The PDK used here is ASAP7 with modified .lib files: the timing, capacitance and power values were changed, while the .lef, .gds and wire RC files are unchanged. All results below are for the modified .lib, and differ from what the original PDK gives.

File: src/rtl/clk_step_ctrl_if.sv
// Board-side controls and CPU-side clock enables of the clock sequencer.
// master = board/CPU environment, slave = clk_step_ctrl.
interface clk_step_ctrl_if;
  logic        run_sw;
  logic        step_btn;
  logic        sw_rst;
  logic        cpu_ce;
  logic        mem_ce;
  logic        cpu_rst;
  logic [1:0]  state;
  logic [31:0] cycle_cnt;

  modport master (
    output run_sw, step_btn, sw_rst,
    input  cpu_ce, mem_ce, cpu_rst, state, cycle_cnt
  );

  modport slave (
    input  run_sw, step_btn, sw_rst,
    output cpu_ce, mem_ce, cpu_rst, state, cycle_cnt
  );
endinterface

File: src/rtl/clk_step_ctrl.sv
// CPU clock sequencer: paced mem_ce/cpu_ce pulses with run, halt, debounced single-step
// and a reset phase that issues RST_HOLD CPU cycles with cpu_rst asserted.
module clk_step_ctrl #(
  parameter int unsigned DIV_RUN    = 500000,
  parameter int unsigned CW         = 24,
  parameter int unsigned DEB_CYCLES = 1000000,
  parameter int unsigned RST_HOLD   = 3
) (
  input  logic           clkin,
  input  logic           rst_n,
  clk_step_ctrl_if.slave bus
);
  localparam int unsigned DW = $clog2(DEB_CYCLES + 1);
  localparam int unsigned HW = $clog2(RST_HOLD + 1);

  typedef enum logic [1:0] {
    ST_RST  = 2'b00,
    ST_HALT = 2'b01,
    ST_RUN  = 2'b10,
    ST_STEP = 2'b11
  } state_e;

  state_e        state_q, state_d;
  logic [1:0]    run_sync_q, step_sync_q, rst_sync_q;
  logic          deb_lvl_q, deb_lvl_d;
  logic [DW-1:0] deb_cnt_q, deb_cnt_d;
  logic [CW-1:0] counter_q, counter_d;
  logic          phase_q, phase_d;
  logic          mem_ce_q, mem_ce_d;
  logic          cpu_ce_q, cpu_ce_d;
  logic [HW-1:0] hold_q, hold_d;
  logic          stop_q, stop_d;
  logic [31:0]   cyc_q, cyc_d;
  logic          run_s, step_s, sw_s;
  logic          step_req;
  logic          wrap;

  assign run_s  = run_sync_q[1];
  assign step_s = step_sync_q[1];
  assign sw_s   = rst_sync_q[1];
  assign wrap   = (counter_q == CW'(DIV_RUN - 1));

  // The step request fires on the same edge the accepted level rises.
  always_comb begin
    deb_lvl_d = deb_lvl_q;
    deb_cnt_d = '0;
    step_req  = 1'b0;
    if (step_s != deb_lvl_q) begin
      if (deb_cnt_q == DW'(DEB_CYCLES - 1)) begin
        deb_lvl_d = step_s;
        step_req  = step_s;
      end else begin
        deb_cnt_d = deb_cnt_q + DW'(1);
      end
    end
  end

  always_comb begin
    state_d   = state_q;
    hold_d    = hold_q;
    stop_d    = stop_q;
    cyc_d     = cyc_q;
    counter_d = '0;
    phase_d   = 1'b0;
    mem_ce_d  = 1'b0;
    cpu_ce_d  = 1'b0;

    case (state_q)
      ST_RST: begin
        if (cpu_ce_q) begin
          hold_d = hold_q + HW'(1);
          if (hold_q == HW'(RST_HOLD - 1)) begin
            state_d = run_s ? ST_RUN : ST_HALT;
          end
        end
      end
      ST_HALT: begin
        if (run_s) begin
          state_d = ST_RUN;
        end else if (step_req) begin
          state_d = ST_STEP;
        end
      end
      ST_RUN: begin
        // A halt request is remembered and only acted on at the cpu_ce ending a CPU cycle.
        if (!run_s) begin
          stop_d = 1'b1;
        end
        if (cpu_ce_q && (stop_q || !run_s)) begin
          state_d = ST_HALT;
        end
      end
      ST_STEP: begin
        if (cpu_ce_q) begin
          state_d = ST_HALT;
        end
      end
      default: state_d = ST_RST;
    endcase

    if (cpu_ce_q && state_q != ST_RST) begin
      cyc_d = cyc_q + 32'd1;
    end

    if (sw_s) begin
      state_d = ST_RST;
      hold_d  = '0;
      cyc_d   = '0;
    end

    if (state_d != ST_RUN) begin
      stop_d = 1'b0;
    end
    if (state_d != ST_RST) begin
      hold_d = '0;
    end

    // Pacing is frozen at zero in HALT and on the edge entering it, so every start is aligned.
    if (!sw_s && state_q != ST_HALT && state_d != ST_HALT) begin
      counter_d = wrap ? '0 : counter_q + CW'(1);
      phase_d   = wrap ? ~phase_q : phase_q;
      mem_ce_d  = wrap & ~phase_q;
      cpu_ce_d  = wrap & phase_q;
    end
  end

  always_ff @(posedge clkin or negedge rst_n) begin
    if (!rst_n) begin
      run_sync_q  <= '0;
      step_sync_q <= '0;
      rst_sync_q  <= '0;
      deb_lvl_q   <= 1'b0;
      deb_cnt_q   <= '0;
      state_q     <= ST_RST;
      counter_q   <= '0;
      phase_q     <= 1'b0;
      mem_ce_q    <= 1'b0;
      cpu_ce_q    <= 1'b0;
      hold_q      <= '0;
      stop_q      <= 1'b0;
      cyc_q       <= '0;
    end else begin
      run_sync_q  <= {run_sync_q[0], bus.run_sw};
      step_sync_q <= {step_sync_q[0], bus.step_btn};
      rst_sync_q  <= {rst_sync_q[0], bus.sw_rst};
      deb_lvl_q   <= deb_lvl_d;
      deb_cnt_q   <= deb_cnt_d;
      state_q     <= state_d;
      counter_q   <= counter_d;
      phase_q     <= phase_d;
      mem_ce_q    <= mem_ce_d;
      cpu_ce_q    <= cpu_ce_d;
      hold_q      <= hold_d;
      stop_q      <= stop_d;
      cyc_q       <= cyc_d;
    end
  end

  assign bus.cpu_ce    = cpu_ce_q;
  assign bus.mem_ce    = mem_ce_q;
  assign bus.cpu_rst   = (state_q == ST_RST);
  assign bus.state     = state_q;
  assign bus.cycle_cnt = cyc_q;
endmodule

File: src/flat_wrapper.sv
// flat-port wrapper written by rule: the top's interface ports become plain ports
module clk_step_ctrl_flat 
#(
  parameter int unsigned DIV_RUN    = 500000,
  parameter int unsigned CW         = 24,
  parameter int unsigned DEB_CYCLES = 1000000,
  parameter int unsigned RST_HOLD   = 3
)
  (clkin, rst_n, bus_run_sw, bus_step_btn, bus_sw_rst, bus_cpu_ce, bus_mem_ce, bus_cpu_rst, bus_state, bus_cycle_cnt);
  clk_step_ctrl_if bus_i ();
  input  logic clkin;
  input  logic rst_n;
  input wire logic [$bits(bus_i.run_sw)-1:0] bus_run_sw;
  input wire logic [$bits(bus_i.step_btn)-1:0] bus_step_btn;
  input wire logic [$bits(bus_i.sw_rst)-1:0] bus_sw_rst;
  output wire logic [$bits(bus_i.cpu_ce)-1:0] bus_cpu_ce;
  output wire logic [$bits(bus_i.mem_ce)-1:0] bus_mem_ce;
  output wire logic [$bits(bus_i.cpu_rst)-1:0] bus_cpu_rst;
  output wire logic [$bits(bus_i.state)-1:0] bus_state;
  output wire logic [$bits(bus_i.cycle_cnt)-1:0] bus_cycle_cnt;
  assign bus_i.run_sw = bus_run_sw;
  assign bus_i.step_btn = bus_step_btn;
  assign bus_i.sw_rst = bus_sw_rst;
  assign bus_cpu_ce = bus_i.cpu_ce;
  assign bus_mem_ce = bus_i.mem_ce;
  assign bus_cpu_rst = bus_i.cpu_rst;
  assign bus_state = bus_i.state;
  assign bus_cycle_cnt = bus_i.cycle_cnt;
  clk_step_ctrl #(.DIV_RUN(DIV_RUN), .CW(CW), .DEB_CYCLES(DEB_CYCLES), .RST_HOLD(RST_HOLD)) u_core (.clkin(clkin), .rst_n(rst_n), .bus(bus_i));
endmodule
File: config.mk
export PLATFORM = asap7
export DESIGN_NAME = clk_step_ctrl_flat
export DESIGN_NICKNAME = d
export VERILOG_FILES = /design/src/rtl/clk_step_ctrl_if.sv /design/src/rtl/clk_step_ctrl.sv /design/src/flat_wrapper.sv
export SDC_FILE = /design/constraint.sdc
export NUM_CORES = 1
export LEC_CHECK = 0
export ABC_AREA = 1
export BUFFER_PORTS_ARGS = -buffer_cell BUFx2_ASAP7_75t_R
export CAP_MARGIN = 20
export CELL_PAD_IN_SITES_DETAIL_PLACEMENT = 0
export CELL_PAD_IN_SITES_GLOBAL_PLACEMENT = 1
export CORE_UTILIZATION = 40
export CORNER = TC
export CTS_BUF_LIST = BUFx16f_ASAP7_75t_R
export CTS_CLUSTER_SIZE = 20
export DETAILED_ROUTE_END_ITERATION = 7
export PLACE_DENSITY_LB_ADDON = 0.25
export SLEW_MARGIN = 10
export SYNTH_ARGS = -nofsm -noshare
export SYNTH_HDL_FRONTEND = slang
export SYNTH_SLANG_ARGS = --single-unit
export TC_NLDM_LIB_FILES = /design/modified/asap7sc7p5t_AO_RVT_TT_nldm_211120.lib /design/modified/asap7sc7p5t_INVBUF_RVT_TT_nldm_220122.lib /design/modified/asap7sc7p5t_OA_RVT_TT_nldm_211120.lib /design/modified/asap7sc7p5t_SIMPLE_RVT_TT_nldm_211120.lib /design/modified/asap7sc7p5t_SEQ_RVT_TT_nldm_220123.lib
File: constraint.sdc
# times in ps, capacitances in fF
create_clock -name clkin -period 410 [get_ports clkin]
set_input_delay 82 -clock clkin [delete_from_list [all_inputs] [get_ports clkin]]
set_output_delay 82 -clock clkin [all_outputs]
set_load 3 [all_outputs]
File: asap7_excerpts/config.mk
# From asap7/config.mk (excerpt)
# The design's config.mk overrides what is set with ?=.
export DONT_USE_CELLS          = *x1p*_ASAP7* *xp*_ASAP7*
export DONT_USE_CELLS          += SDF* ICG*
export IO_PLACER_H             ?= M4
export IO_PLACER_V             ?= M5
export PLACE_DENSITY ?= 0.60
export MIN_ROUTING_LAYER       ?= M2
export MIN_CLK_ROUTING_LAYER   ?= M4
export MAX_ROUTING_LAYER       ?= M7
File: asap7_excerpts/tech.lef
# From asap7/lef/asap7_tech_1x_201209.lef (excerpt)
LAYER M1
  TYPE ROUTING ;
  DIRECTION VERTICAL ;
  PITCH 0.036 ;
  WIDTH 0.018 ;
END M1
LAYER M2
  TYPE ROUTING ;
  DIRECTION HORIZONTAL ;
  WIDTH 0.018 ;
  PITCH 0.045 0.036 ;
END M2
LAYER M3
  TYPE ROUTING ;
  DIRECTION VERTICAL ;
  PITCH 0.036 ;
  WIDTH 0.018 ;
END M3
LAYER M4
  TYPE ROUTING ;
  DIRECTION HORIZONTAL ;
  PITCH 0.048 ;
  WIDTH 0.024 ;
END M4
LAYER M5
  TYPE ROUTING ;
  DIRECTION VERTICAL ;
  PITCH 0.048 ;
  WIDTH 0.024 ;
END M5
LAYER M6
  TYPE ROUTING ;
  DIRECTION HORIZONTAL ;
  PITCH 0.064 ;
  WIDTH 0.032 ;
END M6
LAYER M7
  TYPE ROUTING ;
  DIRECTION VERTICAL ;
  PITCH 0.064 ;
  WIDTH 0.032 ;
  TYPE ROUTING ;
  DIRECTION VERTICAL ;
END M7
# From asap7/lef/asap7sc7p5t_28_R_1x_220121a.lef (excerpt)
SITE asap7sc7p5t
  CLASS CORE ;
  SIZE 0.054 BY 0.270 ;
END asap7sc7p5t
File: asap7_excerpts/setRC.tcl
# From asap7/setRC.tcl (excerpt)
# Resistance in kohm and capacitance in fF, per um of wire. Final timing uses extracted values instead.
set_layer_rc -layer M2 -resistance 4.62311E-02 -capacitance 1.84542E-01
set_layer_rc -layer M3 -resistance 3.63251E-02 -capacitance 1.53955E-01
set_layer_rc -layer M4 -resistance 2.03083E-02 -capacitance 1.89434E-01
set_layer_rc -layer M5 -resistance 1.93005E-02 -capacitance 1.71593E-01
set_layer_rc -layer M6 -resistance 1.18619E-02 -capacitance 1.76146E-01
set_layer_rc -layer M7 -resistance 1.25311E-02 -capacitance 1.47030E-01
set_wire_rc -signal -resistance 3.23151E-02 -capacitance 1.73323E-01
set_wire_rc -clock -resistance 5.13971E-02 -capacitance 1.44549E-01
File: asap7_excerpts/modified/cells.lib
/* modified .lib (not the original values) */
/* An excerpt, not the whole library; the values are the modified ones that the flow read. It holds,
   for a selection of cell families, the type with the most instances after synthesis of the first
   run. Some cells of the worst setup path after layout of the first run are included. Some of that
   path's arcs have their delay table, with only the index points near the path's slews and loads.
   Where several tables fit an arc's edges, the slowest sets its delay; tables that set no delay on
   this path are left out. The other tables are samples, cut to their first index points. All files
   have the units and conditions of the first. Everything else is left out. */
/* /design/modified/asap7sc7p5t_AO_RVT_TT_nldm_211120.lib (modified) */
library (asap7sc7p5t_AO_RVT_TT_nldm_211120) {
  delay_model : table_lookup;
  capacitive_load_unit (1,ff);
  leakage_power_unit : "1pW";
  time_unit : "1ps";
  voltage_unit : "1V";
  nom_voltage : 0.7;
  lu_table_template (delay_template_7x7_x1) {
    variable_1 : input_net_transition;
    variable_2 : total_output_net_capacitance;
  }
  cell (AO21x1_ASAP7_75t_R) {
    area : 0.08748;
    leakage_power () {
      value : 135.893;
    }
    pin (Y) {
      direction : output;
      function : "(A1 * A2) + (B)";
      timing () {
        related_pin : "A1";
        timing_sense : positive_unate;
        timing_type : combinational;
        cell_rise (delay_template_7x7_x1) {
          index_1 ("5, 10, 20");
          index_2 ("0.72, 1.44, 2.88");
          values ( \
            "22.5502, 26.9762, 35.0188", \
            "24.0486, 28.4725, 36.5076", \
            "26.8009, 31.2295, 39.281" \
          );
        }
      }
    }
    pin (A1) {
      direction : input;
      capacitance : 0.567145;
      rise_capacitance : 0.567145;
      fall_capacitance : 0.558429;
    }
    pin (A2) {
      direction : input;
      capacitance : 0.58142;
      rise_capacitance : 0.58142;
      fall_capacitance : 0.581002;
    }
    pin (B) {
      direction : input;
      capacitance : 0.582152;
      rise_capacitance : 0.5758;
      fall_capacitance : 0.582152;
    }
  }
}
/* /design/modified/asap7sc7p5t_INVBUF_RVT_TT_nldm_220122.lib (modified) */
library (asap7sc7p5t_INVBUF_RVT_TT_nldm_211120) {
  lu_table_template (delay_template_7x7_x1) {
    variable_1 : input_net_transition;
    variable_2 : total_output_net_capacitance;
  }
  power_lut_template (power_template_7x7_x1) {
    variable_1 : input_transition_time;
    variable_2 : total_output_net_capacitance;
  }
  cell (BUFx2_ASAP7_75t_R) {
    area : 0.0729;
    leakage_power () {
      value : 117.326;
    }
    pin (Y) {
      direction : output;
      function : "A";
      timing () {
        related_pin : "A";
        timing_sense : positive_unate;
        timing_type : combinational;
        cell_rise (delay_template_7x7_x1) {
          index_1 ("5, 10");
          index_2 ("1.44, 2.88");
          values ( \
            "26.5656, 31.7668", \
            "29.3542, 34.4461" \
          );
        }
      }
    }
    pin (A) {
      direction : input;
      capacitance : 0.400709;
      rise_capacitance : 0.400709;
      fall_capacitance : 0.400672;
    }
  }
  cell (INVx1_ASAP7_75t_R) {
    area : 0.04374;
    leakage_power () {
      value : 53.7167;
    }
    pin (Y) {
      direction : output;
      function : "!A";
      internal_power () {
        related_pin : "A";
        rise_power (power_template_7x7_x1) {
          index_1 ("5, 10");
          index_2 ("0.72, 1.44");
          values ( \
            "0.0838874, 0.0860823", \
            "0.0802035, 0.0822742" \
          );
        }
      }
    }
    pin (A) {
      direction : input;
      capacitance : 0.533138;
      rise_capacitance : 0.533138;
      fall_capacitance : 0.532896;
    }
  }
  cell (INVx2_ASAP7_75t_R) {
    area : 0.05832;
    pin (Y) {
      direction : output;
      function : "!A";
      timing () {
        related_pin : "A";
        timing_sense : negative_unate;
        timing_type : combinational;
        cell_fall (delay_template_7x7_x1) {
          index_1 ("10, 20, 40, 80");
          index_2 ("1.44, 2.88, 5.76");
          values ( \
            "8.47929, 11.4137, 16.8307", \
            "11.1303, 15.0538, 21.0038", \
            "14.6158, 20.0387, 28.1085", \
            "19.0697, 26.5711, 37.863" \
          );
        }
      }
    }
    pin (A) {
      direction : input;
      capacitance : 1.02582;
      rise_capacitance : 1.02582;
      fall_capacitance : 1.02478;
    }
  }
}
/* /design/modified/asap7sc7p5t_OA_RVT_TT_nldm_211120.lib (modified) */
library (asap7sc7p5t_OA_RVT_TT_nldm_211120) {
  lu_table_template (delay_template_7x7_x1) {
    variable_1 : input_net_transition;
    variable_2 : total_output_net_capacitance;
  }
  cell (OAI21x1_ASAP7_75t_R) {
    area : 0.11664;
    leakage_power () {
      value : 145.688;
    }
    pin (Y) {
      direction : output;
      function : "(!A1 * !A2) + (!B)";
      timing () {
        related_pin : "A2";
        timing_sense : negative_unate;
        timing_type : combinational;
        cell_rise (delay_template_7x7_x1) {
          index_1 ("5, 10, 20");
          index_2 ("0.72, 1.44, 2.88");
          values ( \
            "10.8488, 13.8267, 19.7364", \
            "12.2754, 15.2616, 21.1924", \
            "14.8662, 18.0691, 23.9989" \
          );
        }
      }
    }
    pin (A1) {
      direction : input;
      capacitance : 0.94554;
      rise_capacitance : 0.94554;
      fall_capacitance : 0.932493;
    }
    pin (A2) {
      direction : input;
      capacitance : 0.809622;
      rise_capacitance : 0.809622;
      fall_capacitance : 0.809559;
    }
    pin (B) {
      direction : input;
      capacitance : 1.06309;
      rise_capacitance : 1.06127;
      fall_capacitance : 1.06309;
    }
  }
}
/* /design/modified/asap7sc7p5t_SIMPLE_RVT_TT_nldm_211120.lib (modified) */
library (asap7sc7p5t_SIMPLE_RVT_TT_nldm_211120) {
  lu_table_template (delay_template_7x7_x1) {
    variable_1 : input_net_transition;
    variable_2 : total_output_net_capacitance;
  }
  power_lut_template (power_template_7x7_x1) {
    variable_1 : input_transition_time;
    variable_2 : total_output_net_capacitance;
  }
  cell (AND3x1_ASAP7_75t_R) {
    area : 0.08748;
    leakage_power () {
      value : 58.4408;
    }
    pin (Y) {
      direction : output;
      function : "(A * B * C)";
      timing () {
        related_pin : "A";
        timing_sense : positive_unate;
        timing_type : combinational;
        cell_rise (delay_template_7x7_x1) {
          index_1 ("5, 10, 20");
          index_2 ("0.72, 1.44, 2.88");
          values ( \
            "29.5693, 34.6756, 43.4082", \
            "31.3187, 36.4887, 45.1211", \
            "35.1879, 40.2093, 48.9267" \
          );
        }
      }
    }
    pin (A) {
      direction : input;
      capacitance : 0.454111;
      rise_capacitance : 0.453609;
      fall_capacitance : 0.454111;
    }
    pin (B) {
      direction : input;
      capacitance : 0.425822;
      rise_capacitance : 0.425822;
      fall_capacitance : 0.416648;
    }
    pin (C) {
      direction : input;
      capacitance : 0.425263;
      rise_capacitance : 0.425263;
      fall_capacitance : 0.415243;
    }
  }
  cell (NAND2x1_ASAP7_75t_R) {
    area : 0.08748;
    leakage_power () {
      value : 53.8289;
    }
    pin (Y) {
      direction : output;
      function : "(!A) + (!B)";
      timing () {
        related_pin : "B";
        timing_sense : negative_unate;
        timing_type : combinational;
        cell_fall (delay_template_7x7_x1) {
          index_1 ("10, 20");
          index_2 ("0.72, 1.44");
          values ( \
            "7.89942, 9.96626", \
            "9.90933, 12.7155" \
          );
        }
      }
      internal_power () {
        related_pin : "B";
        rise_power (power_template_7x7_x1) {
          index_1 ("5, 10");
          index_2 ("0.72, 1.44");
          values ( \
            "0.205529, 0.213704", \
            "0.197443, 0.203849" \
          );
        }
      }
    }
    pin (A) {
      direction : input;
      capacitance : 0.802048;
      rise_capacitance : 0.802048;
      fall_capacitance : 0.772717;
    }
    pin (B) {
      direction : input;
      capacitance : 0.802168;
      rise_capacitance : 0.800963;
      fall_capacitance : 0.802168;
    }
  }
  cell (NOR2x1_ASAP7_75t_R) {
    area : 0.08748;
    leakage_power () {
      value : 84.5247;
    }
    pin (Y) {
      direction : output;
      function : "(!A * !B)";
      timing () {
        related_pin : "B";
        timing_sense : negative_unate;
        timing_type : combinational;
        cell_fall (delay_template_7x7_x1) {
          index_1 ("20, 40");
          index_2 ("0.72, 1.44, 2.88, 5.76");
          values ( \
            "18.2241, 23.1412, 30.9925, 45.7064", \
            "23.8341, 30.5361, 40.8787, 56.7743" \
          );
        }
      }
    }
    pin (A) {
      direction : input;
      capacitance : 1.0314;
      rise_capacitance : 0.992655;
      fall_capacitance : 1.0314;
    }
    pin (B) {
      direction : input;
      capacitance : 1.0477;
      rise_capacitance : 1.0477;
      fall_capacitance : 1.04515;
    }
  }
  cell (OR3x1_ASAP7_75t_R) {
    area : 0.08748;
    leakage_power () {
      value : 109.653;
    }
    pin (Y) {
      direction : output;
      function : "(A) + (B) + (C)";
      timing () {
        related_pin : "A";
        timing_sense : positive_unate;
        timing_type : combinational;
        cell_rise (delay_template_7x7_x1) {
          index_1 ("5, 10");
          index_2 ("0.72, 1.44");
          values ( \
            "16.0987, 19.8016", \
            "18.1263, 21.8222" \
          );
        }
      }
    }
    pin (A) {
      direction : input;
      capacitance : 0.538273;
      rise_capacitance : 0.538273;
      fall_capacitance : 0.536365;
    }
    pin (B) {
      direction : input;
      capacitance : 0.503286;
      rise_capacitance : 0.492986;
      fall_capacitance : 0.503286;
    }
    pin (C) {
      direction : input;
      capacitance : 0.503547;
      rise_capacitance : 0.492285;
      fall_capacitance : 0.503547;
    }
  }
  cell (TIEHIx1_ASAP7_75t_R) {
    area : 0.04374;
    leakage_power () {
      value : 0.754076;
    }
    pin (H) {
      direction : output;
      function : "1";
    }
  }
  cell (XOR2x2_ASAP7_75t_R) {
    area : 0.16038;
    leakage_power () {
      value : 143.577;
    }
    pin (Y) {
      direction : output;
      function : "(A * !B) + (!A * B)";
      timing () {
        related_pin : "A";
        timing_sense : negative_unate;
        timing_type : combinational;
        when : "B";
        cell_rise (delay_template_7x7_x1) {
          index_1 ("20, 40");
          index_2 ("1.44, 2.88");
          values ( \
            "37.7952, 41.6348", \
            "43.0802, 46.9581" \
          );
        }
      }
    }
    pin (A) {
      direction : input;
      capacitance : 0.764295;
      rise_capacitance : 0.696492;
      fall_capacitance : 0.764295;
    }
    pin (B) {
      direction : input;
      capacitance : 0.806786;
      rise_capacitance : 0.806786;
      fall_capacitance : 0.8004;
    }
  }
}
/* /design/modified/asap7sc7p5t_SEQ_RVT_TT_nldm_220123.lib (modified) */
library (asap7sc7p5t_SEQ_RVT_TT_nldm_220123) {
  lu_table_template (delay_template_7x7) {
    variable_1 : input_net_transition;
    variable_2 : total_output_net_capacitance;
  }
  power_lut_template (passive_power_template_7x1) {
    variable_1 : input_transition_time;
  }
  cell (DFFASRHQNx1_ASAP7_75t_R) {
    area : 0.37908;
    leakage_power () {
      value : 219.302;
    }
    pin (QN) {
      direction : output;
      function : "IQN";
      timing () {
        related_pin : "CLK";
        timing_sense : non_unate;
        timing_type : rising_edge;
        cell_rise (delay_template_7x7) {
          index_1 ("10, 20");
          index_2 ("0.72, 1.44, 2.88");
          values ( \
            "74.215, 81.4738, 93.4226", \
            "78.9125, 86.1956, 98.1315" \
          );
        }
      }
    }
    pin (CLK) {
      direction : input;
      capacitance : 0.402722;
      rise_capacitance : 0.402722;
      fall_capacitance : 0.401154;
      internal_power () {
        when : "(!D * !RESETN * !SETN * !QN)";
        rise_power (passive_power_template_7x1) {
          index_1 ("5, 10");
          values ( \
            "0.240313, 0.237697" \
          );
        }
      }
    }
    pin (D) {
      direction : input;
      capacitance : 0.488661;
      rise_capacitance : 0.488661;
      fall_capacitance : 0.486117;
    }
    pin (RESETN) {
      direction : input;
      capacitance : 0.643617;
      rise_capacitance : 0.643617;
      fall_capacitance : 0.641472;
    }
    pin (SETN) {
      direction : input;
      capacitance : 0.939122;
      rise_capacitance : 0.937199;
      fall_capacitance : 0.939122;
    }
    ff (IQN,IQNN) {
      clear : "!SETN";
      clocked_on : "CLK";
      next_state : "!D";
      preset : "!RESETN";
    }
  }
}
# results with the modified .lib
======== Word-level counts from Yosys, hierarchy flattened ========
Index checks and enable logic that the tools add are counted.
storage, ports and cells
  bits in registers ....................... 91
  bits of input ports ..................... 5
  output and inout port bits .............. 37
operators by class
  add/subtract/negate cells ............... 4
  equality and inequality tests ........... 12
  muxes and demuxes ....................... 28
  bitwise gates (word level) .............. 3
  reduce and logical (&&, ||, !) cells .... 17
operators with widths
  kind                   number
  $mux 32                2
  $mux 24                2
  $mux 20                2
  $add 32x1->32 const B  1
  $add 24x1->24 const B  1
  $eq 24x19->1 const B   1
  $mux 2                 12
  $add 20x1->20 const B  1
  $eq 20x20->1 const B   1
  $mux 1                 9
  $pmux 2 s4             1
  $reduce_bool 2->1      4
  $eq 2x2->1 const B     3
  $ne 2x1->1 const B     3
  $reduce_and 2->1       3
  $reduce_bool 3->1      2
  $logic_and 1x1->1      4
  $ne 2x2->1 const B     2
  $add 2x1->2 const B    1
  $and 1x1->1            2
  $eq 2x1->1 const B     1
  $logic_not 1->1        2
  $logic_not 2->1        1
  $logic_or 1x1->1       1
  2 further kinds        2

======== Logic depth before layout (Yosys ltp) ========
Gate-level depths: netlist of the first run.
  depth in word-level cells ............... 10
  mapped depth ............................ 17

======== Worst setup path after synthesis of the first run ========
Ideal clock, no wire load.
  path kind ............................... reg-to-reg
  start ................................... reg u_core.counter_q[0]
  end ..................................... reg u_core.counter_q[16]
  setup time .............................. 39.4 ps
  arrival time ............................ 376.3 ps
  path slack .............................. -5.7 ps
  stages on the path, launching flop included .. 13
  buffers on the path ..................... 0
  period minus slack after synthesis ...... 415.7 ps
  path through ............................ DFFASRHQNx1 NOR2x2 NAND3x2 INVx2 NAND3x1 INVx2 NAND3x2 INVx2 NAND3x1 INVx1 NAND3x1 XNOR2x2 NOR2x1
between the ends
  longest elaborated chain between the ends .. 3
ends and longest elaborated chain
  what                                           RTL line                                   source
  start, declared                                clk_step_ctrl.sv:27                        logic [CW-1:0] counter_q, counter_d;
  start signal, assigned                         clk_step_ctrl.sv:149                       counter_q <= counter_d;
  $add 24x1->24 or $eq 24x19->1 (tied branches)  clk_step_ctrl.sv:120, clk_step_ctrl.sv:41
  $mux 24 (*)                                    clk_step_ctrl.sv:120                       counter_d = wrap ? '0 : counter_q + CW'(1);
  $mux 24 (*)                                    clk_step_ctrl.sv:119                       if (!sw_s && state_q != ST_HALT && state_d != ST_HALT) begin
  named net u_core.counter_d[16]                 clk_step_ctrl.sv:27
The timed path passes the listed nets; every way through them passes the cells marked *.
A chain may end at the register's enable or synchronous reset.

======== Worst setup path in the final report of the first run ========
  start ................................... reg u_core.cyc_q[0], in the netlist u_core.bus.cycle_cnt[0]
  end ..................................... reg u_core.cyc_q[25], in the netlist u_core.bus.cycle_cnt[25]
between the ends
  longest elaborated chain between the ends .. 3
ends and longest elaborated chain
  what                    RTL line              source
  start, declared         clk_step_ctrl.sv:33   logic [31:0] cyc_q, cyc_d;
  start signal, assigned  clk_step_ctrl.sv:155  cyc_q <= cyc_d;
  $add 32x1->32           clk_step_ctrl.sv:102  cyc_d = cyc_q + 32'd1;
  $mux 32                 clk_step_ctrl.sv:101  if (cpu_ce_q && state_q != ST_RST) begin
  $mux 32                 clk_step_ctrl.sv:105  if (sw_s) begin
No other way between the ends. The select of a mux whose other input is x is not followed.

======== Use of the excerpt's cells after synthesis of the first run ========
cells by type
  cell type         number  total area (um^2)
  INVx1             168     7.348
  NAND2x1           100     8.748
  DFFASRHQNx1       91      34.496
  AO21x1            39      3.412
  NOR2x1            33      2.887
  OR3x1             29      2.537
  OAI21x1           25      2.916
  INVx2             25      1.458
  AND3x1            10      0.875
  XOR2x2            9       1.443
  BUFx2             9       0.656
  TIEHIx1           1       0.044
  other types (19)  103     15.280
  all cells         642     82.100

======== Worst setup path after layout of the first run, arc by arc ========
Extracted parasitics: loads include the wires, and delays are computed at the effective capacitance, not at the whole load.
start of the path
  path kind ............................... reg-to-reg
  launch clock arrival .................... 73.5 ps
arcs
  cell type    arc        edges         wire delay to the input (ps)  input slew (ps)  load capacitance (fF)  cell delay (ps)
  DFFASRHQNx1  CLK to QN  rise to rise  0.0                           19.4             2.19                   92.1
  INVx2        A to Y     rise to fall  0.2                           47.0             2.36                   19.0
  NAND3x1      C to Y     fall to rise  0.1                           21.7             1.69                   23.6
  INVx2        A to Y     rise to fall  0.1                           27.5             2.35                   15.2
  NAND3x1      C to Y     fall to rise  0.2                           17.0             2.90                   26.7
  INVx2        A to Y     rise to fall  0.2                           37.7             3.43                   20.9
  NAND3x2      A to Y     fall to rise  0.2                           24.0             3.20                   19.6
  NOR2x1       B to Y     rise to fall  0.4                           39.2             1.79                   32.6
  NAND2x1      A to Y     fall to rise  0.2                           36.5             3.41                   31.6
  NOR2x1       B to Y     rise to fall  0.9                           40.0             0.95                   25.9
  XOR2x2       A to Y     fall to rise  0.1                           25.8             0.85                   37.7
  NAND2x1      B to Y     rise to fall  0.1                           10.6             0.87                   8.4
  OAI21x1      A2 to Y    fall to rise  0.1                           16.4             0.56                   13.2
at the end point
  arrival time ............................ 442.8 ps
  data required time ...................... 455.6 ps
  path slack .............................. 12.8 ps

# results with the modified .lib
==> out/results.ini, run 1 <==
[grt]
grt_overflow = 0
grt_pass1_vias = 5132
grt_max_degree = 32
grt_use_total_pct = 6.815
grt_pass1_wl_um = 2371

[finish]
drive_gt1_share_pct = 19.70
area_growth_pct = 19.46
layout.nets = 797
fillers = 1104
antenna_cells = 0
utilization_pct = 49.00
finalNonFillerCells = 901
seq_area_sq_um = 34.50
multi_input_area_sq_um = 37.69

[status]
outcome = completed

[critical_path]
end_kind = flip-flop
worst-path-max-fanout = 3
critPathRequiredTime_ps = 456
crit_slowest_cell = DFFASRHQNx1
max_stage_delay_ps = 92
cp_common_cell = INVx2
crit_arrival_ps = 443
critPathKind = flip-flop to flip-flop
startpoint_type = flip-flop
cp_cell_sequence = INVx2 > NAND3x1 > INVx2 > NAND3x1 > INVx2 > NAND3x2 > NOR2x1 > NAND2x1 > NOR2x1 > XOR2x2 > NAND2x1 > OAI21x1

[drt]
ant_nets = 0
vias_per_cell = 5.846
finalWirelength_um = 1430
m2_length_um = 597
drt_iter0_markers = 100
dr.pass1.iters = 2
drc_errors = 0
dr_wl_m4_um = 67
m3_length_um = 724
maxUsedRoutingLayer = M5
detail_route.wl_per_cell_um = 1.587
vias = 5267

[logic_synthesis]
synth-seq-cells = 91
synthCells = 642
ys_seq_area_share_pct = 42.02
yosysWarnings = 1
ys_types = 31
synth_ff_type = DFFASRHQNx1
synthTopCellsByArea = DFFASRHQNx1 (42%), NAND2x1 (11%), INVx1 (9.0%)
synth_top_area_share_pct = 42.02
synthArstFlopShare_pct = 100.0
avgSynthCellArea_sq_um = 0.1279
yosys.area.top_type = DFFASRHQNx1
yosys-top-cells-count = INVx1 (168), NAND2x1 (100), DFFASRHQNx1 (91)
yosysMostFrequentCell = INVx1
synth_area_sq_um = 82.10

[clock_tree]
cts_root_buf = BUFx16f
h-tree-depth = 3
cts_tree = done
clk_pin_slew_ps = 19
worstSkewPairLatency_ps = 74
cts_buffers = 9
clk_path_buf_depth = 2
cts_sinks = 91

[die]
rows = 52
initial_utilization_pct = 41.02
die_y_um = 16.33
die-area_sq_um = 266.5
die_w_um = 16.33
ios = 42
core_sq_um = 200.2

[placement]
portBuffers = 41
dpl.cell_count = 882
dp_hpwl_um = 1086
place.gp.congestion = 0.5585

[timing]
period_share_pct = 96.89
relSlewSlack_pct = 59.60
setup_violations = 0
max_freq_ghz = 2.517
rsz0062_at_grt = yes
fin_crit_ps = 397.2
worst_slew_pin_slew_ps = 129.3
clock-skew-final_ps = 6.213
hold_violations = 0
drv_slew = 0

[run]
maxCapViolCount = 0

[power]
p_per_area_nw_per_um2 = 4146
vdd_drop_max_mv = 2.001
leakagePower_nw = 62.36

[min_path]
min_path_type = input pin to flip-flop

metrics by stage:
step	setup TNS (ps)	cell area, sq um	hold slack [ps]	setup WS, ps	power, mW
after floorplan	-5.717	86.04	52.37	-5.717	0.1608
after global placement	0	93.46	67.60	7.821	0.1696
after detailed placement	0	93.46	66.72	2.798	0.1698
after CTS	0	96.88	8.663	4.219	0.4114
after global routing	-11.16	98.08	7.402	-3.377	0.4222
final	0	98.08	10.13	12.76	0.4067
cell type report:
cell class	count	area share, %
Timing Repair Buffer	62	6.184
Sequential cell	91	35.17
Clock inverter	7	0.5500
Multi-Input combinational cell	339	38.43
Clock buffer	9	2.943
Tie cell	91	4.058
Tap cell	104	3.092
Inverter	197	9.469
Timing Repair inverter	1	0.1041
final timing paths:
path	from	endpoint	slack [ps]	cells past startpoint
setup / recovery	u_core.bus.cycle_cnt[0]	u_core.bus.cycle_cnt[25]	13	12
hold / removal	bus_sw_rst	u_core.rst_sync_q[0]	10	1
setup reg to reg	u_core.bus.cycle_cnt[0]	u_core.bus.cycle_cnt[25]	13	12
hold reg to reg	u_core.step_sync_q[0]	u_core.step_sync_q[1]	64	1
max in group asynchronous	rst_n	u_core.bus.cycle_cnt[16]	273	2
min in group asynchronous	rst_n	u_core.counter_q[9]	15	1
cells in the final DEF, fill, tap and decap left out:
cell type,count
OR3x1,29
OR4x1,13
DFFASRHQNx1,91
AND2x2,3
AO21x1,39
INVx6,1
AO221x1,1
OA21x2,1
OA211x2,1
INVx5,1
OR2x2,3
AOI21x1,6
INVx1,163
INVx4,5
NOR2x2,2
NAND2x1,98
OR5x1,2
NAND3x1,35
INVx3,7
INVx2,28
XNOR2x2,3
OAI21x1,25
XOR2x2,9
BUFx2,40
BUFx3,1
AND4x1,4
NAND2x2,9
AND3x1,10
BUFx16f,9
NOR2x1,33
BUFx6f,21
NAND3x2,13
TIEHIx1,91
report_power, final:
group	internal, mW	total (mW)	switching, mW
clock network	0.142	0.240	0.0975
registers	0.135	0.137	0.00201
logic	0.00814	0.0300	0.0218
worst max-delay path: cells and delay by family, from the launching register on:
kind | cells | cell delay, ps
AOI/OAI and AO/OA | 1 | 13
DFF | 1 | 92
and+or+nand+nor | 7 | 168
xor gates and xnor gates | 1 | 38
buffers and inverters | 3 | 55
cells by family (layout without fill, tap and decap cells):
logic type / Yosys count / count (layout) / share of synthesized area, %
compound gates: 73 / 73 / 9.004
xor+xnor: 12 / 12 / 2.344
buf+inv: 211 / 276 / 12.80
flops: 91 / 91 / 42.02
other cells: 1 / 91 / 0.05328
simple gates: 254 / 254 / 33.78
what timing repair did:
item / CTS / global route
setup buffers: 0 / 2
hold buffers: 0 / 0
setup endpoints to repair: 0 / 15
resized for setup: 0 / 18
layer usage:
| layer | vias to the layer above | global-route usage, % |
|---|---|---|
| M1 | 2116 | - |
| M2 | 2945 | 15.75 |
| M3 | 164 | 13.96 |
| M4 | 42 | 1.423 |
| M5 | 0 | 2.046 |
| M6 | 0 | 0 |
| M7 | - | 0 |
flip-flops by register name, indices dropped and copies added, names as in the netlist, 2 cells and up:
name and flops:
u_core.deb_cnt_q 20, u_core.step_sync_q 2, u_core.bus.state 2, u_core.hold_q 2, u_core.rst_sync_q 2, u_core.bus.cycle_cnt 32, u_core.run_sync_q 2, u_core.counter_q 24
Note: power is estimated with default switching activity, not from simulation.
==> inputs of run 2 (changes only) <==
--- a/config.mk
+++ b/config.mk
@@ -5,12 +5,11 @@
 export SDC_FILE = /design/constraint.sdc
 export NUM_CORES = 1
 export LEC_CHECK = 0
-export ABC_AREA = 1
 export BUFFER_PORTS_ARGS = -buffer_cell BUFx2_ASAP7_75t_R
 export CAP_MARGIN = 20
 export CELL_PAD_IN_SITES_DETAIL_PLACEMENT = 0
 export CELL_PAD_IN_SITES_GLOBAL_PLACEMENT = 1
-export CORE_UTILIZATION = 40
+export CORE_UTILIZATION = 53
 export CORNER = TC
 export CTS_BUF_LIST = BUFx16f_ASAP7_75t_R
 export CTS_CLUSTER_SIZE = 20
==> constraint.sdc (replaced) <==
# times in ps, capacitances in fF
create_clock -name clkin -period 470 [get_ports clkin]
set_input_delay 94 -clock clkin [delete_from_list [all_inputs] [get_ports clkin]]
set_output_delay 94 -clock clkin [all_outputs]
set_load 3 [all_outputs]
# results with the modified .lib
==> run 2 against run 1 <==
Against the previous run: clock-buffer cell count is the same; via count decreased by 12%; clock power shrank 17%; total power decreased by 17%; die area shrank 32%; critical endpoint is now u_core.deb_cnt_q[15]; largest cell class is now sequential cells; highest routed layer unchanged.
==> out/results.ini, run 2 <==
[status]
outcome = completed  ; unchanged

[placement]
dp_hpwl_um = 841.6  ; was 1086 um
pre_cts_slack_ps = 56.05  ; was 2.798 ps
portBuffers = 41  ; unchanged
dpl.cell_count = 670  ; was 882
place.gp.congestion = 0.5543  ; was 0.5585

[die]
die_w_um = 13.49  ; was 16.33 um
ios = 42  ; unchanged
core_sq_um = 129.8  ; was 200.2 sq um
die-area_sq_um = 181.8  ; was 266.5 sq um
rows = 42  ; was 52
die_y_um = 13.49  ; was 16.33 um
initial_utilization_pct = 53.85  ; was 41.02%

[logic_synthesis]
yosysWarnings = 1  ; unchanged
synth_ff_type = DFFASRHQNx1  ; unchanged
ys_types = 31  ; unchanged
avgSynthCellArea_sq_um = 0.1469  ; was 0.1279 sq um
yosysMostFrequentCell = DFFASRHQNx1  ; was INVx1
yosys.area.top_type = DFFASRHQNx1  ; unchanged
synth_top_area_share_pct = 49.34  ; was 42.02%
synth-seq-cells = 91  ; unchanged
synthArstFlopShare_pct = 100.0  ; unchanged
yosys-top-cells-count = DFFASRHQNx1 (91), INVx1 (53), AND3x1 (51)  ; was INVx1 (168), NAND2x1 (100), DFFASRHQNx1 (91)
ys_seq_area_share_pct = 49.34  ; was 42.02%
synth_area_sq_um = 69.91  ; was 82.10 sq um
synthTopCellsByArea = DFFASRHQNx1 (49%), AND3x1 (6.4%), OR3x1 (6.1%)  ; was DFFASRHQNx1 (42%), NAND2x1 (11%), INVx1 (9.0%)
synthCells = 476  ; was 642

[finish]
final_cell_mix = DFFASRHQNx1 (91), TIEHIx1 (91), INVx1 (55)  ; was INVx1 (163), NAND2x1 (98), DFFASRHQNx1 (91), TIEHIx1 (91), BUFx2 (40)
antenna_cells = 0  ; unchanged
multi_input_area_sq_um = 30.87  ; was 37.69 sq um
area_growth_pct = 16.02  ; was 19.46%
finalNonFillerCells = 686  ; was 901
seq_area_sq_um = 34.50  ; unchanged
largest_reg_flops = 32  ; unchanged
layout.nets = 602  ; was 797
utilization_pct = 62.48  ; was 49.00%
fillers = 697  ; was 1104
drive_gt1_share_pct = 22.76  ; was 19.70%

[critical_path]
crit_slowest_cell = DFFASRHQNx1  ; unchanged
timing.reg2reg.setup_slack_ps = 54  ; was 13 ps
cp_common_cell = OR5x1  ; was INVx2
startpoint_type = flip-flop  ; unchanged
r2r_start = u_core.deb_cnt_q[0]  ; was u_core.bus.cycle_cnt[0]
critPathRequiredTime_ps = 516  ; was 456 ps
worst-path-max-fanout = 10  ; was 3
crit_arrival_ps = 461  ; was 443 ps
end_kind = flip-flop  ; unchanged
cpLargestDelayFamily = simple AND/OR/NAND/NOR gates  ; unchanged
cp_cell_sequence = OR5x1 > OR3x1 > OR5x1 > NAND2x1 > AND3x1  ; was INVx2 > NAND3x1 > INVx2 > NAND3x1 > INVx2 > NAND3x2 > NOR2x1 > NAND2x1 > NOR2x1 > XOR2x2 > NAND2x1 > OAI21x1
critPathKind = flip-flop to flip-flop  ; unchanged
crit_buf_inv = 0  ; was 3
worstReg2RegEnd = u_core.deb_cnt_q[15]  ; was u_core.bus.cycle_cnt[25]
r2r_cells = 5  ; was 12
max_stage_delay_ps = 103  ; was 92 ps

[grt]
grt_use_total_pct = 8.301  ; was 6.815%
grt_overflow = 0  ; unchanged
grt_max_degree = 72  ; was 32
grt_pass1_wl_um = 1975  ; was 2371 um
grt_pass1_vias = 4370  ; was 5132

[clock_tree]
clk_path_buf_depth = 2  ; unchanged
hold_buffers = 0  ; unchanged
cts_resized = 0  ; unchanged
postCtsSetupBuffers = 0  ; unchanged
cts_sinks = 91  ; unchanged
cts_root_buf = BUFx16f  ; unchanged
h-tree-depth = 3  ; unchanged
cts_tree = done  ; unchanged
cts_buffers = 9  ; unchanged
worstSkewPairLatency_ps = 72  ; was 74 ps
clk_pin_slew_ps = 17  ; was 19 ps

[timing]
clock-skew-final_ps = 4.871  ; was 6.213 ps
setup_violations = 0  ; unchanged
rsz0062_at_grt = no  ; was yes
relSlewSlack_pct = 47.23  ; was 59.60%
hold_violations = 0  ; unchanged
max_freq_ghz = 2.406  ; was 2.517 GHz
whs_ps = 23.56  ; was 10.13 ps
worst_slew_pin_slew_ps = 168.9  ; was 129.3 ps
setup_ws_ps = 54.30  ; was 12.76 ps
period_share_pct = 88.45  ; was 96.89%
tns_ps = 0  ; unchanged
fin_crit_ps = 415.7  ; was 397.2 ps
drv_slew = 0  ; unchanged

[min_path]
min_path_type = input pin to asynchronous set/reset pin  ; was input pin to flip-flop

[drt]
detail_route.wl_per_cell_um = 1.708  ; was 1.587 um
drt_iter0_markers = 119  ; was 100
drc_errors = 0  ; unchanged
vias = 4656  ; was 5267
ant_nets = 0  ; unchanged
dr.pass1.iters = 4  ; was 2
finalWirelength_um = 1172  ; was 1430 um
vias_per_cell = 6.787  ; was 5.846

[power]
power_frac_comb_pct = 4.8  ; was 7.4%
p_clk_share_pct = 59.5  ; was 59.0%
p_per_area_nw_per_um2 = 4139  ; was 4146 nW/um^2
vdd_drop_max_mv = 2.027  ; was 2.001 mV
p_sw_mw = 0.09184  ; was 0.1213 mW
pwr-share-seq_pct = 35.8  ; was 33.6%
leakagePower_nw = 47.97  ; was 62.36 nW
p_sw_share_pct = 27.36  ; was 29.84%
power.internal_mw = 0.2438  ; was 0.2853 mW

[run]
maxCapViolCount = 0  ; unchanged

run 2: cell types whose count changed after synthesis, moves of 9 or more:
cell,before,now
NAND3x1,39,1
OR4x1,13,25
AO21x1,39,7
AND3x1,10,51
INVx2,25,0
NAND2x1,100,42
NAND3x2,9,0
NOR2x1,33,4
XNOR2x2,3,13
OR3x1,29,49
AND2x2,3,27
OR5x1,2,12
BUFx2,9,18
INVx1,168,53
run 2: logic make-up (layout without fill, tap and decap cells):
| family | after synthesis | in the layout | synth area share [%] |
|---|---|---|---|
| buffers and inverters | 79 | 115 | 6.444 |
| AND/OR/NAND/NOR | 243 | 243 | 32.39 |
| XOR/XNOR | 26 | 26 | 5.985 |
| AO/OA/AOI/OAI | 36 | 36 | 5.777 |
| flip-flops | 91 | 91 | 49.34 |
| other | 1 | 91 | 0.06257 |
run 2: worst max-delay path by stage:
stage / start / end / slack, ps / cells after the start
after floorplan: u_core.counter_q[0] / u_core.counter_q[22] / 43 / 8
after global placement: u_core.deb_cnt_q[0] / u_core.deb_cnt_q[15] / 61 / 5
after detailed placement: u_core.deb_cnt_q[0] / u_core.deb_cnt_q[15] / 56 / 5
after CTS: u_core.deb_cnt_q[0] / u_core.deb_cnt_q[15] / 57 / 5
after global routing: u_core.deb_cnt_q[0] / u_core.deb_cnt_q[15] / 43 / 5
final: u_core.deb_cnt_q[0] / u_core.deb_cnt_q[15] / 54 / 5
run 2: area by class of cell:
cell class / count / area share [%]
clock inverters: 7 / 0.4674
inverters: 53 / 2.858
well taps: 84 / 3.020
multi-input cells: 305 / 38.06
clock buffers: 9 / 3.559
repair buffers: 46 / 4.602
flip-flops and latches: 91 / 42.53
tie cells: 91 / 4.907
run 2: per-stage QoR:
stage | power (mW) | area [sq um]
floorplan | 0.1332 | 73.85
global placement | 0.1388 | 77.84
global route | 0.3481 | 81.11
CTS | 0.3388 | 81.11
detailed placement | 0.1390 | 77.84
finish | 0.3357 | 81.11
run 2: power by group through the flow:
stage / Combinational, mW / Sequential [mW] / Clock [mW]
finish: 0.0160 / 0.120 / 0.200
floorplan: 0.0107 / 0.123 / 0
CTS: 0.0159 / 0.120 / 0.203
detailed placement: 0.0158 / 0.123 / 0
global route: 0.0176 / 0.120 / 0.210
global placement: 0.0158 / 0.123 / 0
run 2: worst reg2reg max path, stage by stage, from the launching register on:
cell and delay [ps]:
DFFASRHQNx1 103, OR5x1 88, OR3x1 77, OR5x1 74, NAND2x1 13, AND3x1 34
run 2: metal layers:
| layer | global-route usage, % | routed length (um) | up-vias | part of all wire, % |
|---|---|---|---|---|
| M1 | - | - | 1768 | - |
| M2 | 18.59 | 451 | 2616 | 38 |
| M3 | 17.22 | 598 | 244 | 51 |
| M4 | 1.766 | 87 | 28 | 7.4 |
| M5 | 3.139 | 34 | 0 | 2.9 |
| M6 | 0 | 0 | 0 | 0 |
| M7 | 0 | 0 | - | 0 |
==> inputs of run 3 (changes only) <==
--- a/config.mk
+++ b/config.mk
@@ -6,7 +6,6 @@
 export NUM_CORES = 1
 export LEC_CHECK = 0
 export BUFFER_PORTS_ARGS = -buffer_cell BUFx2_ASAP7_75t_R
-export CAP_MARGIN = 20
 export CELL_PAD_IN_SITES_DETAIL_PLACEMENT = 0
 export CELL_PAD_IN_SITES_GLOBAL_PLACEMENT = 1
 export CORE_UTILIZATION = 53
@@ -14,7 +13,8 @@
 export CTS_BUF_LIST = BUFx16f_ASAP7_75t_R
 export CTS_CLUSTER_SIZE = 20
 export DETAILED_ROUTE_END_ITERATION = 7
-export PLACE_DENSITY_LB_ADDON = 0.25
+export PLACE_DENSITY_LB_ADDON = 0.1
+export REMOVE_ABC_BUFFERS = 1
 export SLEW_MARGIN = 10
 export SYNTH_ARGS = -nofsm -noshare
 export SYNTH_HDL_FRONTEND = slang
# results with the modified .lib
==> run 3 against run 2 <==
Against the previous run: non-clock buffer count is 4 higher; sequential power hardly changed; via count is 0.32% lower; clock power hardly changed; sequential cell count stayed put; hold slack better by 1.5 ps; clock skew is 0.79 ps lower; first-iteration DRC count is 10% lower; critical path type unchanged.
==> out/results.ini, run 3 (synthesis gave the netlist of run 2 again) <==
[drt]
drc_errors = 0  ; unchanged
vias = 4641  ; was 4656
finalWirelength_um = 1179  ; was 1172 um
detail_route.wl_per_cell_um = 1.714  ; was 1.708 um
dr.pass1.iters = 4  ; unchanged
vias_per_cell = 6.746  ; was 6.787
m3_length_um = 583  ; was 598 um
drt_iter0_markers = 107  ; was 119
ant_nets = 0  ; unchanged
dr_wl_m4_um = 98  ; was 87 um
m2_length_um = 465  ; was 451 um

[critical_path]
cpLargestDelayFamily = simple AND/OR/NAND/NOR gates  ; unchanged
startpoint_type = flip-flop  ; unchanged
critPathRequiredTime_ps = 517  ; was 516 ps
critPathKind = flip-flop to flip-flop  ; unchanged
end_kind = flip-flop  ; unchanged
max_stage_delay_ps = 103  ; about the same
crit_slowest_cell = DFFASRHQNx1  ; unchanged
crit_buf_inv = 0  ; unchanged
worst-path-max-fanout = 10  ; unchanged
cp_common_cell = OR4x1  ; was OR5x1
cp_cell_sequence = OR5x1 > OR4x1 > OR4x1 > XOR2x2 > AND2x2  ; was OR5x1 > OR3x1 > OR5x1 > NAND2x1 > AND3x1
timing.reg2reg.setup_slack_ps = 41  ; was 54 ps
crit_arrival_ps = 476  ; was 461 ps

[grt]
grt_pass1_vias = 4230  ; was 4370
grt_pass1_wl_um = 1969  ; was 1975 um
grt_overflow = 0  ; unchanged
grt_use_total_pct = 8.325  ; was 8.301%
grt_max_degree = 47  ; was 72

[power]
vdd_drop_max_mv = 2.174  ; was 2.027 mV
p_per_area_nw_per_um2 = 4113  ; was 4139 nW/um^2
total_power_mw = 0.3356  ; was 0.3357 mW
leakagePower_nw = 48.99  ; was 47.97 nW

[die]
die_y_um = 13.49  ; unchanged
core_sq_um = 129.8  ; unchanged
rows = 42  ; unchanged
ios = 42  ; unchanged
die-area_sq_um = 181.8  ; unchanged
die_w_um = 13.49  ; unchanged
initial_utilization_pct = 53.85  ; unchanged

[placement]
portBuffers = 41  ; unchanged
place_area_sq_um = 78.43  ; was 77.84 sq um
dp_hpwl_um = 856.4  ; was 841.6 um
place.gp.congestion = 0.5401  ; was 0.5543

[finish]
drive_gt1_share_pct = 23.01  ; was 22.76%
final_cell_mix = DFFASRHQNx1 (91), TIEHIx1 (91), INVx1 (55)  ; unchanged
post-route-cell-area_sq_um = 81.60  ; was 81.11 sq um
antenna_cells = 0  ; unchanged
area_growth_pct = 16.73  ; was 16.02%
layout.nets = 606  ; was 602
largest_reg_flops = 32  ; unchanged

[timing]
fin_crit_ps = 429.5  ; was 415.7 ps
worst_slew_pin_slew_ps = 200.1  ; was 168.9 ps
setup_violations = 0  ; unchanged
max_freq_ghz = 2.328  ; was 2.406 GHz
drv_slew = 0  ; unchanged
period_share_pct = 91.38  ; was 88.45%
hold_violations = 0  ; unchanged
rsz0062_at_grt = no  ; unchanged
clock-skew-final_ps = 4.079  ; was 4.871 ps
tns_ps = 0  ; unchanged
relSlewSlack_pct = 37.46  ; was 47.23%

[min_path]
min_path_type = input pin to flip-flop  ; was input pin to asynchronous set/reset pin

[clock_tree]
postCtsSetupBuffers = 0  ; unchanged
cts_buffers = 9  ; unchanged
clk_pin_slew_ps = 17  ; about the same
cts_resized = 0  ; unchanged
h-tree-depth = 3  ; unchanged
worstSkewPairLatency_ps = 72  ; about the same
cts_root_buf = BUFx16f  ; unchanged
clk_path_buf_depth = 2  ; unchanged
hold_buffers = 0  ; unchanged
cts_tree = done  ; unchanged
cts_sinks = 91  ; unchanged

[status]
outcome = completed  ; unchanged

[run]
maxCapViolCount = 0  ; unchanged

run 3: path summary, 6_finish.rpt:
kind	start	endpoint	cells after the start
min in group asynchronous	rst_n	u_core.bus.cycle_cnt[16]	1
max in group asynchronous	rst_n	u_core.run_sync_q[0]	2
min	bus_step_btn	u_core.step_sync_q[0]	1
min reg2reg	u_core.step_sync_q[0]	u_core.step_sync_q[1]	1
max reg2reg	u_core.counter_q[0]	u_core.counter_q[21]	5
max	u_core.counter_q[0]	u_core.counter_q[21]	5
run 3: per-layer routing:
| layer | vias to the layer above | global-route usage (%) | share of wire (%) |
|---|---|---|---|
| M7 | - | 0 | 0 |
| M6 | 0 | 0 | 0 |
| M5 | 2 | 3.093 | 2.5 |
| M4 | 31 | 2.053 | 8.3 |
| M3 | 220 | 16.42 | 49 |
| M2 | 2614 | 19.47 | 39 |
| M1 | 1774 | - | - |
run 3: worst register-to-register path, stage delays in order, from the launching register on:
cell and delay, ps:
DFFASRHQNx1 103, OR5x1 85, OR4x1 83, OR4x1 69, XOR2x2 40, AND2x2 25
run 3: per-stage QoR:
| step | util [%] | hold WS, ps | worst slack (ps) | std cells |
|---|---|---|---|---|
| after global placement | 60.41 | 64.25 | 52.80 | 674 |
| after global routing | 62.86 | 20.96 | 30.72 | 688 |
| after floorplan | - | 63.99 | 41.57 | 540 |
| final | 62.86 | 25.10 | 40.51 | 688 |
| after CTS | 62.86 | 22.16 | 44.13 | 688 |
| after detailed placement | 60.41 | 65.09 | 47.24 | 674 |
run 3: cell type report:
type	instances	area [sq um]
flip-flops and latches	91	34.50
well taps	84	2.449
repair buffers	50	4.316
clock buffers	9	2.887
multi-input cells	305	30.87
fillers	702	48.22
tie cells	91	3.980
clock inverters	5	0.2916
inverters	53	2.318
run 3: report_power, final:
| part | total, mW | switching, mW | leakage [nW] | internal [mW] |
|---|---|---|---|---|
| clock | 0.199 | 0.0769 | 4.23 | 0.122 |
| sequential | 0.120 | 0.00197 | 9.93 | 0.118 |
| combinational | 0.0168 | 0.0127 | 34.8 | 0.00410 |
